--- config.mk ---
export PLATFORM = asap7
export DESIGN_NAME = fsm_core_arbiter
export DESIGN_NICKNAME = d
export VERILOG_FILES = /design/src/rtl/fsm_core_pkg.sv /design/src/rtl/fsm_core_arbiter_rr_pick.sv /design/src/rtl/fsm_core_arbiter.sv
export SDC_FILE = /design/constraint.sdc
export NUM_CORES = 1
export LEC_CHECK = 0
export ABC_AREA = 0
export BUFFER_PORTS_ARGS = -buffer_cell BUFx2_ASAP7_75t_R
export CORE_MARGIN = 0.75
export CORE_UTILIZATION = 42
export CORNER = BC
export CTS_CLUSTER_SIZE = 12
export DETAILED_ROUTE_END_ITERATION = 8
export GPL_ROUTABILITY_DRIVEN = 0
export PLACE_DENSITY = 0.68
export SYNTH_ARGS = -nofsm -noshare
export SYNTH_HDL_FRONTEND = slang
export SYNTH_HIERARCHICAL = 1
export SYNTH_MINIMUM_KEEP_SIZE = 0
export SYNTH_SLANG_ARGS = --single-unit
--- constraint.sdc ---
# times in ps, capacitances in fF
create_clock -name clk -period 180 [get_ports clk]
set_input_delay 9 -clock clk [delete_from_list [all_inputs] [get_ports clk]]
set_output_delay 9 -clock clk [all_outputs]
set_load 0.5 [all_outputs]
--- src/rtl/fsm_core_pkg.sv ---
// Shared types and constants for the fsm_core arbiter slice: arbiter
// state encoding and the 2-bit state codes reported by the shared core.
package fsm_core_pkg;

   typedef enum logic [1:0] {
      IDLE    = 2'd0,
      GRANT   = 2'd1,
      RECOVER = 2'd2
   } state_t;

   localparam logic [1:0] CORE_S0 = 2'b00;
   localparam logic [1:0] CORE_S1 = 2'b01;
   localparam logic [1:0] CORE_S2 = 2'b10;
   localparam logic [1:0] CORE_S3 = 2'b11;

   // The core cannot leave this state on its own; only a reset frees it.
   localparam logic [1:0] TRAP_STATE = CORE_S1;

endpackage

--- src/rtl/fsm_core_arbiter_rr_pick.sv ---
// Combinational round-robin search: first requester with req high,
// scanning upward from rr_ptr+1 and wrapping modulo NREQ.
module rr_pick #(
   parameter int NREQ = 4,
   parameter int PW   = $clog2(NREQ)
) (
   input  logic [NREQ-1:0] req,
   input  logic [PW-1:0]   rr_ptr,
   output logic [NREQ-1:0] pick,
   output logic [PW-1:0]   pick_idx
);

   logic          found;
   int            cand;
   logic [PW-1:0] cidx;

   // Scan NREQ candidates after the pointer, keep only the first hit.
   always_comb begin
      // NOTE: every output gets a default before the loop so no path leaves it unassigned (no latch).
      pick     = '0;
      pick_idx = '0;
      found    = 1'b0;
      cand     = 0;
      cidx     = '0;
      for (int off = 1; off <= NREQ; off++) begin
         cand = int'(rr_ptr) + off;
         // Explicit wrap so non-power-of-two NREQ never indexes past the end.
         if (cand >= NREQ) cand = cand - NREQ;
         cidx = PW'(cand);
         if (!found && req[cidx]) begin
            found      = 1'b1;
            pick[cidx] = 1'b1;
            pick_idx   = cidx;
         end
      end
   end

endmodule

--- src/rtl/fsm_core_arbiter.sv ---
// Round-robin arbiter sharing one fsm_2-style core between NREQ requesters,
// with a trap monitor that resets the core when it sits in TRAP_STATE too long.
module fsm_core_arbiter
   import fsm_core_pkg::*;
#(
   parameter int NREQ       = 4,
   parameter int HOLD_MAX   = 8,
   parameter int TRAP_LIMIT = 16,
   parameter int RST_CYCLES = 2
) (
   input  logic              clk,
   input  logic              rst_n,
   input  logic [NREQ-1:0]   req,
   input  logic [4*NREQ-1:0] req_abcd,
   input  logic [1:0]        core_out,
   input  logic              trap_clr,
   output logic [NREQ-1:0]   gnt,
   output logic [3:0]        core_abcd,
   output logic              core_rst,
   output logic              trap_flag,
   output logic              busy
);

   localparam int PW = $clog2(NREQ);
   localparam int HW = $clog2(HOLD_MAX);
   localparam int TW = $clog2(TRAP_LIMIT + 1);
   localparam int RW = $clog2(RST_CYCLES + 1);

   state_t        state;
   logic [PW-1:0] rr_ptr;
   logic [PW-1:0] g;
   logic [HW-1:0] hold_cnt;
   logic [TW-1:0] trap_cnt;
   logic [RW-1:0] rcv_cnt;

   logic [NREQ-1:0] pick;
   logic [PW-1:0]   pick_idx;
   logic            trap_hit;
   logic            release_now;

   rr_pick #(
      .NREQ (NREQ),
      .PW   (PW)
   ) u_rr_pick (
      .req      (req),
      .rr_ptr   (rr_ptr),
      .pick     (pick),
      .pick_idx (pick_idx)
   );

   // The trap fires on the edge where the consecutive count would reach TRAP_LIMIT.
   assign trap_hit = (state != RECOVER) && (core_out == TRAP_STATE) &&
                     (trap_cnt >= TW'(TRAP_LIMIT - 1));

   // Owner gives up the core when it drops req or has used its full hold window.
   assign release_now = !req[g] || (hold_cnt == HW'(HOLD_MAX - 1));

   // Arbiter FSM, trap monitor and all registered core-side outputs.
   always_ff @(posedge clk or negedge rst_n) begin
      if (!rst_n) begin
         state     <= RECOVER;
         gnt       <= '0;
         core_abcd <= '0;
         core_rst  <= 1'b1;
         trap_flag <= 1'b0;
         busy      <= 1'b1;
         rr_ptr    <= PW'(NREQ - 1);
         g         <= '0;
         hold_cnt  <= '0;
         trap_cnt  <= '0;
         rcv_cnt   <= '0;
      end else begin
         // NOTE: sequential state uses non-blocking assignments so every register samples pre-edge values.
         if (trap_hit)      trap_flag <= 1'b1;
         else if (trap_clr) trap_flag <= 1'b0;

         if (state != RECOVER) begin
            if (core_out == TRAP_STATE) begin
               if (trap_cnt != TW'(TRAP_LIMIT)) trap_cnt <= trap_cnt + 1'b1;
            end else begin
               trap_cnt <= '0;
            end
         end

         if (trap_hit) begin
            // Recovery outranks any grant or release decided this cycle; rr_ptr is left alone.
            state     <= RECOVER;
            gnt       <= '0;
            core_abcd <= '0;
            core_rst  <= 1'b1;
            busy      <= 1'b1;
            rcv_cnt   <= '0;
         end else begin
            case (state)
               IDLE: begin
                  gnt       <= '0;
                  core_abcd <= '0;
                  if (|req) begin
                     gnt      <= pick;
                     g        <= pick_idx;
                     hold_cnt <= '0;
                     busy     <= 1'b1;
                     state    <= GRANT;
                  end
               end
               GRANT: begin
                  if (release_now) begin
                     gnt       <= '0;
                     core_abcd <= '0;
                     rr_ptr    <= g;
                     busy      <= 1'b0;
                     state     <= IDLE;
                  end else begin
                     core_abcd <= req_abcd[{g, 2'b00} +: 4];
                     hold_cnt  <= hold_cnt + 1'b1;
                  end
               end
               RECOVER: begin
                  if (rcv_cnt == RW'(RST_CYCLES - 1)) begin
                     core_rst <= 1'b0;
                     busy     <= 1'b0;
                     trap_cnt <= '0;
                     rcv_cnt  <= '0;
                     state    <= IDLE;
                  end else begin
                     rcv_cnt <= rcv_cnt + 1'b1;
                  end
               end
               default: begin
                  gnt       <= '0;
                  core_abcd <= '0;
                  core_rst  <= 1'b1;
                  busy      <= 1'b1;
                  rcv_cnt   <= '0;
                  state     <= RECOVER;
               end
            endcase
         end
      end
   end

endmodule

--- asap7_excerpts/config.mk ---
# From asap7/config.mk (excerpt)
# A value set with ?= is a default, which the design's own settings replace.
export DONT_USE_CELLS          = *x1p*_ASAP7* *xp*_ASAP7*
export DONT_USE_CELLS          += SDF* ICG*
export MIN_ROUTING_LAYER       ?= M2
export MIN_CLK_ROUTING_LAYER   ?= M4
export MAX_ROUTING_LAYER       ?= M7
--- asap7_excerpts/tech.lef ---
# From asap7/lef/asap7_tech_1x_201209.lef (excerpt)
LAYER M1
  TYPE ROUTING ;
  DIRECTION VERTICAL ;
  PITCH 0.036 ;
  WIDTH 0.018 ;
END M1
LAYER M2
  TYPE ROUTING ;
  DIRECTION HORIZONTAL ;
  WIDTH 0.018 ;
  PITCH 0.045 0.036 ;
END M2
LAYER M3
  TYPE ROUTING ;
  DIRECTION VERTICAL ;
  PITCH 0.036 ;
  WIDTH 0.018 ;
END M3
LAYER M4
  TYPE ROUTING ;
  DIRECTION HORIZONTAL ;
  PITCH 0.048 ;
  WIDTH 0.024 ;
END M4
LAYER M5
  TYPE ROUTING ;
  DIRECTION VERTICAL ;
  PITCH 0.048 ;
  WIDTH 0.024 ;
END M5
LAYER M6
  TYPE ROUTING ;
  DIRECTION HORIZONTAL ;
  PITCH 0.064 ;
  WIDTH 0.032 ;
END M6
LAYER M7
  TYPE ROUTING ;
  DIRECTION VERTICAL ;
  PITCH 0.064 ;
  WIDTH 0.032 ;
  TYPE ROUTING ;
  DIRECTION VERTICAL ;
END M7
# From asap7/lef/asap7sc7p5t_28_R_1x_220121a.lef (excerpt)
SITE asap7sc7p5t
  CLASS CORE ;
  SIZE 0.054 BY 0.270 ;
END asap7sc7p5t
--- asap7_excerpts/setRC.tcl ---
# From asap7/setRC.tcl (excerpt)
# Resistance in kohm and capacitance in fF, per um of wire. Final timing uses extracted values instead.
set_layer_rc -layer M2 -resistance 4.62311E-02 -capacitance 1.84542E-01
set_layer_rc -layer M3 -resistance 3.63251E-02 -capacitance 1.53955E-01
set_layer_rc -layer M4 -resistance 2.03083E-02 -capacitance 1.89434E-01
set_layer_rc -layer M5 -resistance 1.93005E-02 -capacitance 1.71593E-01
set_layer_rc -layer M6 -resistance 1.18619E-02 -capacitance 1.76146E-01
set_layer_rc -layer M7 -resistance 1.25311E-02 -capacitance 1.47030E-01
set_wire_rc -signal -resistance 3.23151E-02 -capacitance 1.73323E-01
set_wire_rc -clock -resistance 5.13971E-02 -capacitance 1.44549E-01
--- asap7_excerpts/cells.lib ---
/* Parts of the Liberty data used for synthesis and timing (excerpt, values as in the source). It
   holds, for a selection of cell families, the type with the most total area after synthesis. It
   also covers part of the worst setup path after synthesis. Delay tables are given for some arcs of
   that path, cut to the rows and columns near its slews and loads. All files have the units and
   conditions of the first. Other cells, attributes and tables are omitted. */
/* asap7/lib/NLDM/asap7sc7p5t_AO_RVT_FF_nldm_211120.lib.gz */
library (asap7sc7p5t_AO_RVT_FF_nldm_211120) {
  delay_model : table_lookup;
  capacitive_load_unit (1,ff);
  leakage_power_unit : "1pW";
  time_unit : "1ps";
  voltage_unit : "1V";
  nom_temperature : 0;
  nom_voltage : 0.77;
  operating_conditions (PVT_0P77V_0C) {
    process : 1;
    temperature : 0;
    voltage : 0.77;
  }
  cell (AO21x1_ASAP7_75t_R) {
    area : 0.08748;
    leakage_power () {
      value : 82.0151;
    }
    pin (Y) {
      direction : output;
      function : "(A1 * A2) + (B)";
    }
    pin (A1) {
      direction : input;
      capacitance : 0.620008;
    }
    pin (A2) {
      direction : input;
      capacitance : 0.634173;
    }
    pin (B) {
      direction : input;
      capacitance : 0.634463;
    }
  }
}
/* asap7/lib/NLDM/asap7sc7p5t_INVBUF_RVT_FF_nldm_220122.lib.gz */
library (asap7sc7p5t_INVBUF_RVT_FF_nldm_211120) {
  lu_table_template (delay_template_7x7_x1) {
    variable_1 : input_net_transition;
    variable_2 : total_output_net_capacitance;
  }
  cell (BUFx6f_ASAP7_75t_R) {
    area : 0.1458;
    pin (Y) {
      direction : output;
      function : "A";
      timing () {
        related_pin : "A";
        timing_sense : positive_unate;
        timing_type : combinational;
        cell_fall (delay_template_7x7_x1) {
          index_1 ("5, 10, 20");
          index_2 ("5.76, 11.52, 23.04");
          values ( \
            "13.293, 16.0337, 20.8956", \
            "14.9841, 17.745, 22.5971", \
            "18.0847, 20.795, 25.6444" \
          );
        }
      }
    }
    pin (A) {
      direction : input;
      capacitance : 1.33316;
    }
  }
  cell (INVx1_ASAP7_75t_R) {
    area : 0.04374;
    leakage_power () {
      value : 32.6162;
    }
    pin (Y) {
      direction : output;
      function : "!A";
    }
    pin (A) {
      direction : input;
      capacitance : 0.683716;
    }
  }
}
/* asap7/lib/NLDM/asap7sc7p5t_OA_RVT_FF_nldm_211120.lib.gz */
library (asap7sc7p5t_OA_RVT_FF_nldm_211120) {
  lu_table_template (delay_template_7x7_x1) {
    variable_1 : input_net_transition;
    variable_2 : total_output_net_capacitance;
  }
  cell (OA21x2_ASAP7_75t_R) {
    area : 0.10206;
    leakage_power () {
      value : 118.393;
    }
    pin (Y) {
      direction : output;
      function : "(A1 * B) + (A2 * B)";
      timing () {
        related_pin : "A2";
        timing_sense : positive_unate;
        timing_type : combinational;
        cell_fall (delay_template_7x7_x1) {
          index_1 ("5, 10, 20");
          index_2 ("1.44, 2.88, 5.76");
          values ( \
            "16.8908, 19.3758, 23.4994", \
            "18.2879, 20.7219, 24.8418", \
            "21.2878, 23.7336, 27.8441" \
          );
        }
      }
    }
    pin (A1) {
      direction : input;
      capacitance : 0.618357;
    }
    pin (A2) {
      direction : input;
      capacitance : 0.64849;
    }
    pin (B) {
      direction : input;
      capacitance : 0.636321;
    }
  }
}
/* asap7/lib/NLDM/asap7sc7p5t_SIMPLE_RVT_FF_nldm_211120.lib.gz */
library (asap7sc7p5t_SIMPLE_RVT_FF_nldm_250407) {
  lu_table_template (delay_template_7x7) {
    variable_1 : input_net_transition;
    variable_2 : total_output_net_capacitance;
  }
  cell (AND2x2_ASAP7_75t_R) {
    area : 0.08748;
    cell_leakage_power : 91.3895;
    leakage_power () {
      value : 91.3895;
    }
    pin (Y) {
      direction : output;
      function : "(A * B)";
    }
    pin (A) {
      direction : input;
      capacitance : 0.565527;
    }
    pin (B) {
      direction : input;
      capacitance : 0.577011;
    }
  }
  cell (AND2x4_ASAP7_75t_R) {
    area : 0.1458;
    pin (Y) {
      direction : output;
      function : "(A * B)";
      timing () {
        related_pin : "B";
        timing_sense : positive_unate;
        timing_type : combinational;
        cell_fall (delay_template_7x7) {
          index_1 ("10, 20");
          index_2 ("2.88, 5.76");
          values ( \
            "15.0591, 17.2763", \
            "18.1853, 20.4022" \
          );
        }
      }
    }
    pin (A) {
      direction : input;
      capacitance : 1.12829;
    }
    pin (B) {
      direction : input;
      capacitance : 1.0873;
    }
  }
}
/* asap7/lib/NLDM/asap7sc7p5t_SEQ_RVT_FF_nldm_220123.lib */
library (asap7sc7p5t_SEQ_RVT_FF_nldm_220123) {
  lu_table_template (delay_template_7x7) {
    variable_1 : input_net_transition;
    variable_2 : total_output_net_capacitance;
  }
  cell (DFFASRHQNx1_ASAP7_75t_R) {
    area : 0.37908;
    leakage_power () {
      value : 190.671;
    }
    pin (QN) {
      direction : output;
      function : "IQN";
      timing () {
        related_pin : "CLK";
        timing_sense : non_unate;
        timing_type : rising_edge;
        cell_fall (delay_template_7x7) {
          index_1 ("5, 10");
          index_2 ("2.88, 5.76, 11.52");
          values ( \
            "46.7566, 56.3899, 71.9257", \
            "48.2945, 57.9249, 73.4601" \
          );
        }
      }
    }
    pin (CLK) {
      direction : input;
      capacitance : 0.503152;
    }
    pin (D) {
      direction : input;
      capacitance : 0.623429;
    }
    pin (RESETN) {
      direction : input;
      capacitance : 0.802909;
    }
    pin (SETN) {
      direction : input;
      capacitance : 1.16446;
    }
    ff (IQN,IQNN) {
      clear : "!SETN";
      clocked_on : "CLK";
      next_state : "!D";
      preset : "!RESETN";
    }
  }
}
-- Word-level counts from Yosys, hierarchy flattened
Index checks and enable logic that the tools add are counted.
- shift operators: 1
- $lt $le $gt $ge: 14
- muxes and demuxes: 66
- equal/unequal tests: 14
- bitwise logic cells: 4
- $add $sub $neg: 11
- reduce and logical (&&, ||, !) cells: 25
- operators with widths (kind ; count):
    4-bit two-way mux ; 9
    5-bit two-way mux ; 6
    2-bit two-way mux ; 14
    1-bit two-way mux ; 19
    16-bit by 5-bit indexed part select with 4-bit output ; 1
    2-bit by 3-bit < comparator with 1-bit output, second input constant ; 5
    4-bit OR ; 3
    4-bit one-hot mux with 3 select lines ; 1
    1-bit binary-select mux with 2-bit select ; 5
    3-bit >= comparator, second input constant ; 3
    1-bit logical AND ; 9
    3-bit != test, second input constant ; 3
    3-bit AND reduction ; 3
    1-bit demux with 2-bit select ; 4
    2-bit by 1-bit >= comparator with 1-bit output, second input constant ; 4
    2-bit != test, second input constant ; 4
    4-bit one-hot mux with 2 select lines ; 1
    2-bit by 1-bit subtractor with 2-bit output, second input constant ; 4
    2-bit by 2-bit adder with 3-bit output, second input constant ; 2
    2-bit by 1-bit equality test with 1-bit output, second input constant ; 3
    3-bit two-way mux ; 2
    2-bit one-hot mux with 3 select lines ; 1
    3-bit one-hot mux with 2 select lines ; 1
    5-bit by 1-bit adder with 5-bit output, second input constant ; 1
    other kinds (22) ; 27
- word-level logic and storage cells: 146
- input bits: 25
- register bits after elaboration: 27
- output and inout port bits: 11

-- Depth between registers and ports, before layout
- depth in word-level cells: 18
- mapped depth: 7
- gate-level depth less buffers: 6

-- Modules after synthesis
The synthesis kept the hierarchy.
- by module, submodules not included (module ; seq. area each (µm²) ; area an instance (µm²) ; cells an instance ; instances):
    fsm_core_arbiter ; 10.235 ; 22.584 ; 164 ; 1
    rr_pick ; 0.000 ; 3.047 ; 31 ; 1

-- Worst setup path after synthesis
No wires, ideal clock.
- kind: reg2reg
- start: register trap_cnt[0]
- end: register gnt[0]
- cell stages (with the launch flop): 7
- required time: 174.3 ps
- clock period less this slack: 189.5 ps
- arrival: 183.8 ps
- path buffers: 1
- library setup time: 5.7 ps
- setup slack: -9.5 ps
- cell sequence: DFFASRHQNx1 -> OR4x2 -> AND2x4 -> OA21x2 -> BUFx6f -> AO21x2 -> AO32x1
- longest elaborated chain between the ends: 4
- elaborated cells between the ends (all ways): 6
- classes of those cells: order compare (1); eq/ne (2); mux (1); reduce/logical (2)
- RTL lines (element ; line ; text):
    start: declaration ; fsm_core_arbiter.sv:33 ; logic [TW-1:0] trap_cnt;
    start signal: assignment ; fsm_core_arbiter.sv:79 ; if (trap_cnt != TW'(TRAP_LIMIT)) trap_cnt <= trap_cnt + 1'b1;
    5-bit by 4-bit >= comparator with 1-bit output * ; fsm_core_arbiter.sv:53 ; (trap_cnt >= TW'(TRAP_LIMIT - 1));
    1-bit logical AND * ; fsm_core_arbiter.sv:52 ; assign trap_hit = (state != RECOVER) && (core_out == TRAP_STATE) &&
    3-bit != test (no source line) / 2-bit != test (equally long branches) ; - ;
    2-bit AND reduction (no source line) ; - ;
    end signal: assignment ; fsm_core_arbiter.sv:99 ; gnt <= pick;
    end: declaration ; fsm_core_arbiter.sv:17 ; output logic [NREQ-1:0] gnt,
Mark *: on every way between the ends. The rest lies on a longest branch, timed or not.
A chain may end at the register's enable or synchronous reset.

-- Worst setup path after layout
- start: register trap_cnt[2]
- end: register gnt[2]
Same word-level chain as after synthesis.

-- Use of the excerpt's cells after synthesis
- instances and area (library cell ; count ; area (µm²)):
    DFFASRHQNx1 ; 27 ; 10.235
    AO21x1 ; 27 ; 2.362
    AND2x2 ; 18 ; 1.575
    INVx1 ; 33 ; 1.443
    OA21x2 ; 14 ; 1.429
    BUFx6f ; 2 ; 0.292
    AND2x4 ; 1 ; 0.146
    types not in the excerpt (29) ; 73 ; 8.150
    total ; 195 ; 25.632

-- Cell delays on the worst setup path before layout
No wires, ideal clock.
- kind: reg2reg
- launch clock arrival: 0.0 ps
- arc by arc (library cell ; timing arc ; edges ; input slew (ps) ; fanout ; output load (fF) ; cell delay (ps) ; arrival at the output (ps)):
    DFFASRHQNx1 ; CLK -> QN ; rise -> fall ; 0.0 ; 7 ; 5.09 ; 52.6 ; 52.6
    OR4x2 ; B -> Y ; fall -> fall ; 37.3 ; 4 ; 4.08 ; 42.3 ; 94.9
    AND2x4 ; B -> Y ; fall -> fall ; 19.3 ; 2 ; 1.88 ; 17.2 ; 112.1
    OA21x2 ; A2 -> Y ; fall -> fall ; 7.0 ; 1 ; 1.33 ; 17.2 ; 129.3
    BUFx6f ; A -> Y ; fall -> fall ; 8.0 ; 10 ; 6.31 ; 14.6 ; 143.9
    AO21x2 ; A2 -> Y ; fall -> fall ; 8.8 ; 4 ; 1.94 ; 18.6 ; 162.5
    AO32x1 ; B1 -> Y ; fall -> fall ; 9.7 ; 1 ; 0.62 ; 21.3 ; 183.8
- arrival: 183.8 ps
- required time: 174.3 ps
- setup slack: -9.5 ps

==> impl_metrics.tcl <==
set metrics [dict create \
    m4WireLength_um 42 \
    m3_length_um 260 \
    port_buffers 35 \
    fin_nets 314 \
    r2r-start "trap_cnt[2]" \
    slew_headroom_pct 76.80 \
    power_density_nw_per_um2 33940 \
    io_pins 36 \
    critical-path-top-delay-family "compound AO/OA/AOI/OAI gates" \
    reg2reg_depth 5 \
    grt_pass1_wl_um 878 \
    cp_slowest_cell "DFFASRHQNx1" \
    ir_drop_mv 6.888 \
    synth_compound_area_share_pct 33.67 \
    critPathRequiredTime_ps 218 \
    worstPathMaxFanout 7 \
    synth_area_per_cell_um2 0.1314 \
    synth_area_um2 25.63 \
    synth_most_common_cell "INVx1" \
    wirelength_um 525 \
    yosys.area_share.adder_pct 0 \
    holdWs_ps 2.014 \
    start_kind "register" \
    drive_gt1_share_pct 43.40 \
    synth-simple-area-share_pct 18.60 \
    tightest_slew_ps 74.24 \
    cts_sinks 27 \
    crit_chain "OR4x2, AND2x4, OA21x2, AO21x2, AO32x1" \
    route.vias.total 2139 \
    dpl_cell_area_um2 32.43 \
    clock_tree.buffer_depth 2 \
    period_needed_ps 175.5 \
    overflow 0 \
    end_kind "register" \
    final_area_um2 33.78 \
    cts_tree "done" \
    ys_top_cells_by_count "INVx1, AO21x1, DFFASRHQNx1, AND2x2, OA21x2" \
    async_flop_share_pct 100.0 \
    holdCritPathClass "in2async" \
    wl_m2_um 199 \
    dieArea_um2 86.71 \
    crit_type "reg2reg" \
    critPathLaunch "trap_cnt[2]" \
    synth_cells 195 \
    grt_pass1_vias 2021 \
    fmax_mhz 5699 \
    drc 0 \
    ys_types 36 \
    yosys_warnings 33 \
    dr.pass1.iters 4 \
    dpl.hpwl_um 404.7 \
    hold_viol_final 0 \
    maxCapViolations 0 \
    synth-seq-cells 27 \
    slew_violations 0 \
    first_iter_violations 44 \
    status "finished, final reports clean" \
    grt_max_degree 23 \
    antennaDiodeCount 0 \
    ys_seq_area_share_pct 39.93 \
    synthToLayoutAreaGrowth_pct 31.80 \
    fillers 358 \
    dieWidth_um 9.312 \
    setup_viol 0 \
    clk_pin_slew_ps 32 \
    critPathBufInv 0 \
    num_rows 28 \
    reg2reg_slack_ps 5 \
    p_leak_nw 17.56 \
    coreArea_um2 58.79 \
    wl_per_cell_um 1.526 \
    synth_area_leaders "DFFASRHQNx1, AO21x1, AND2x2" \
    vias_per_cell 6.218 \
    h-tree-depth 1 \
    clk_latency_ps 37 \
    min_period_over_period_pct 97.48 \
    ctsRootBufferMaster "BUFx2" \
    cts_made_buffers 3 \
    cpPeakStageDelay_ps 48 \
    die_h_um 9.312 \
    grt_usage_pct 7.756 \
    synth_xor_area_share_pct 0 \
    yosysTopAreaCell "DFFASRHQNx1" \
    worst_r2r_endpoint "gnt[2]" \
    cp.arrival_ps 214 \
    finalClockSkew_ps 3.166 \
    netlist.area_leader.share_pct 39.93 \
    synth_top_flop_cell "DFFASRHQNx1" \
    initial_core_util_pct 43.60 \
    rsz0062_at_grt "true" \
    synth_comb_area_leader "compound AO/OA/AOI/OAI gates" \
    antenna_left 0 \
]
## cells in the final DEF, fill, tap and decap left out, types with 2 or more instances in the layout
master,n
NAND2x1,6
INVx2,3
OAI21x1,4
AO21x2,3
AOI21x1,6
OR3x1,3
OR4x1,2
TIEHIx1,27
DFFASRHQNx1,27
OA211x2,3
OR2x2,2
AND3x1,7
AO21x1,27
OAI22x1,2
INVx1,31
BUFx2,47
AO22x1,2
BUFx3,24
OA21x2,14
NOR2x1,4
AO32x1,12
AND2x2,18
## worst max path at each step
stage                        endpoint  slack, ps  cells after the start
after CTS                 hold_cnt[1]        0.3                      5
final                          gnt[2]          5                      5
after global placement    hold_cnt[1]          5                      5
after detailed placement  hold_cnt[1]          2                      5
after floorplan                gnt[0]         -9                      6
after global routing      hold_cnt[1]       -0.8                      5
## state kept, by name, indices dropped and copies added, names as in the netlist
signal and cells:
trap_cnt 5, gnt 4, core_abcd 4, busy 1
core_rst 1, g 2, rr_ptr 2, rcv_cnt 2
hold_cnt 3, trap_flag 1, state 2
## timing repair
item,CTS,global route
setup endpoints to repair,0,13
setup buffers,0,2
endpoints found under the hold margin,29,0
hold buffers,8,0
resized for setup,0,5
## cell families after synthesis
family,after synthesis
and+or+nand+nor,50
other,1
buffers and inverters,38
AOI/OAI and AO/OA,79
DFF,27
## stage by stage
| stage | power (mW) | setup slack [ps] | utilization [%] | std cells | setup TNS [ps] |
|---|---|---|---|---|---|
| finish | 1.147 | 4.540 | 57.47 | 344 | 0 |
| global route | 1.198 | -0.7621 | 57.47 | 344 | -1.410 |
| CTS | 1.131 | 0.3047 | 56.65 | 342 | 0 |
| detailed placement | 1.031 | 2.072 | 55.16 | 330 | 0 |
| global placement | 1.028 | 5.370 | 55.16 | 330 | 0 |
| floorplan | 0.8715 | -9.339 | - | 221 | -65.12 |
## layer usage
metal  vias to the layer above  global-route usage (%)  part of all wire (%)
M7                           -                       0                     0
M6                           0                       0                     0
M5                           0                   2.899                   4.2
M4                          30                   1.408                   8.0
M3                         126                   16.01                    50
M2                        1141                   17.41                    38
M1                         842                       -                     -
## where the power goes
group / internal, mW / switching, mW / total (mW)
Sequential: 0.284 / 0.0488 / 0.333
Combinational: 0.381 / 0.336 / 0.717
Clock: 0.0300 / 0.0664 / 0.0964
## tightest hold or removal path, cell delays in order
cell   delay (ps)
BUFx2          10
BUFx2          11
BUFx2          11
BUFx2          20
## final cells by class
class                      count  area [µm²]  area share, %
tap                           56       1.633          4.834
sequential                    27       10.24          30.30
tie                           27       1.181          3.496
timing repair buffer          67       5.234          15.49
inverter                      34       1.531          4.532
multi-input combinational    129       13.68          40.48
clock buffer                   4      0.2916         0.8632
Note: power is estimated with default switching activity, not from simulation.
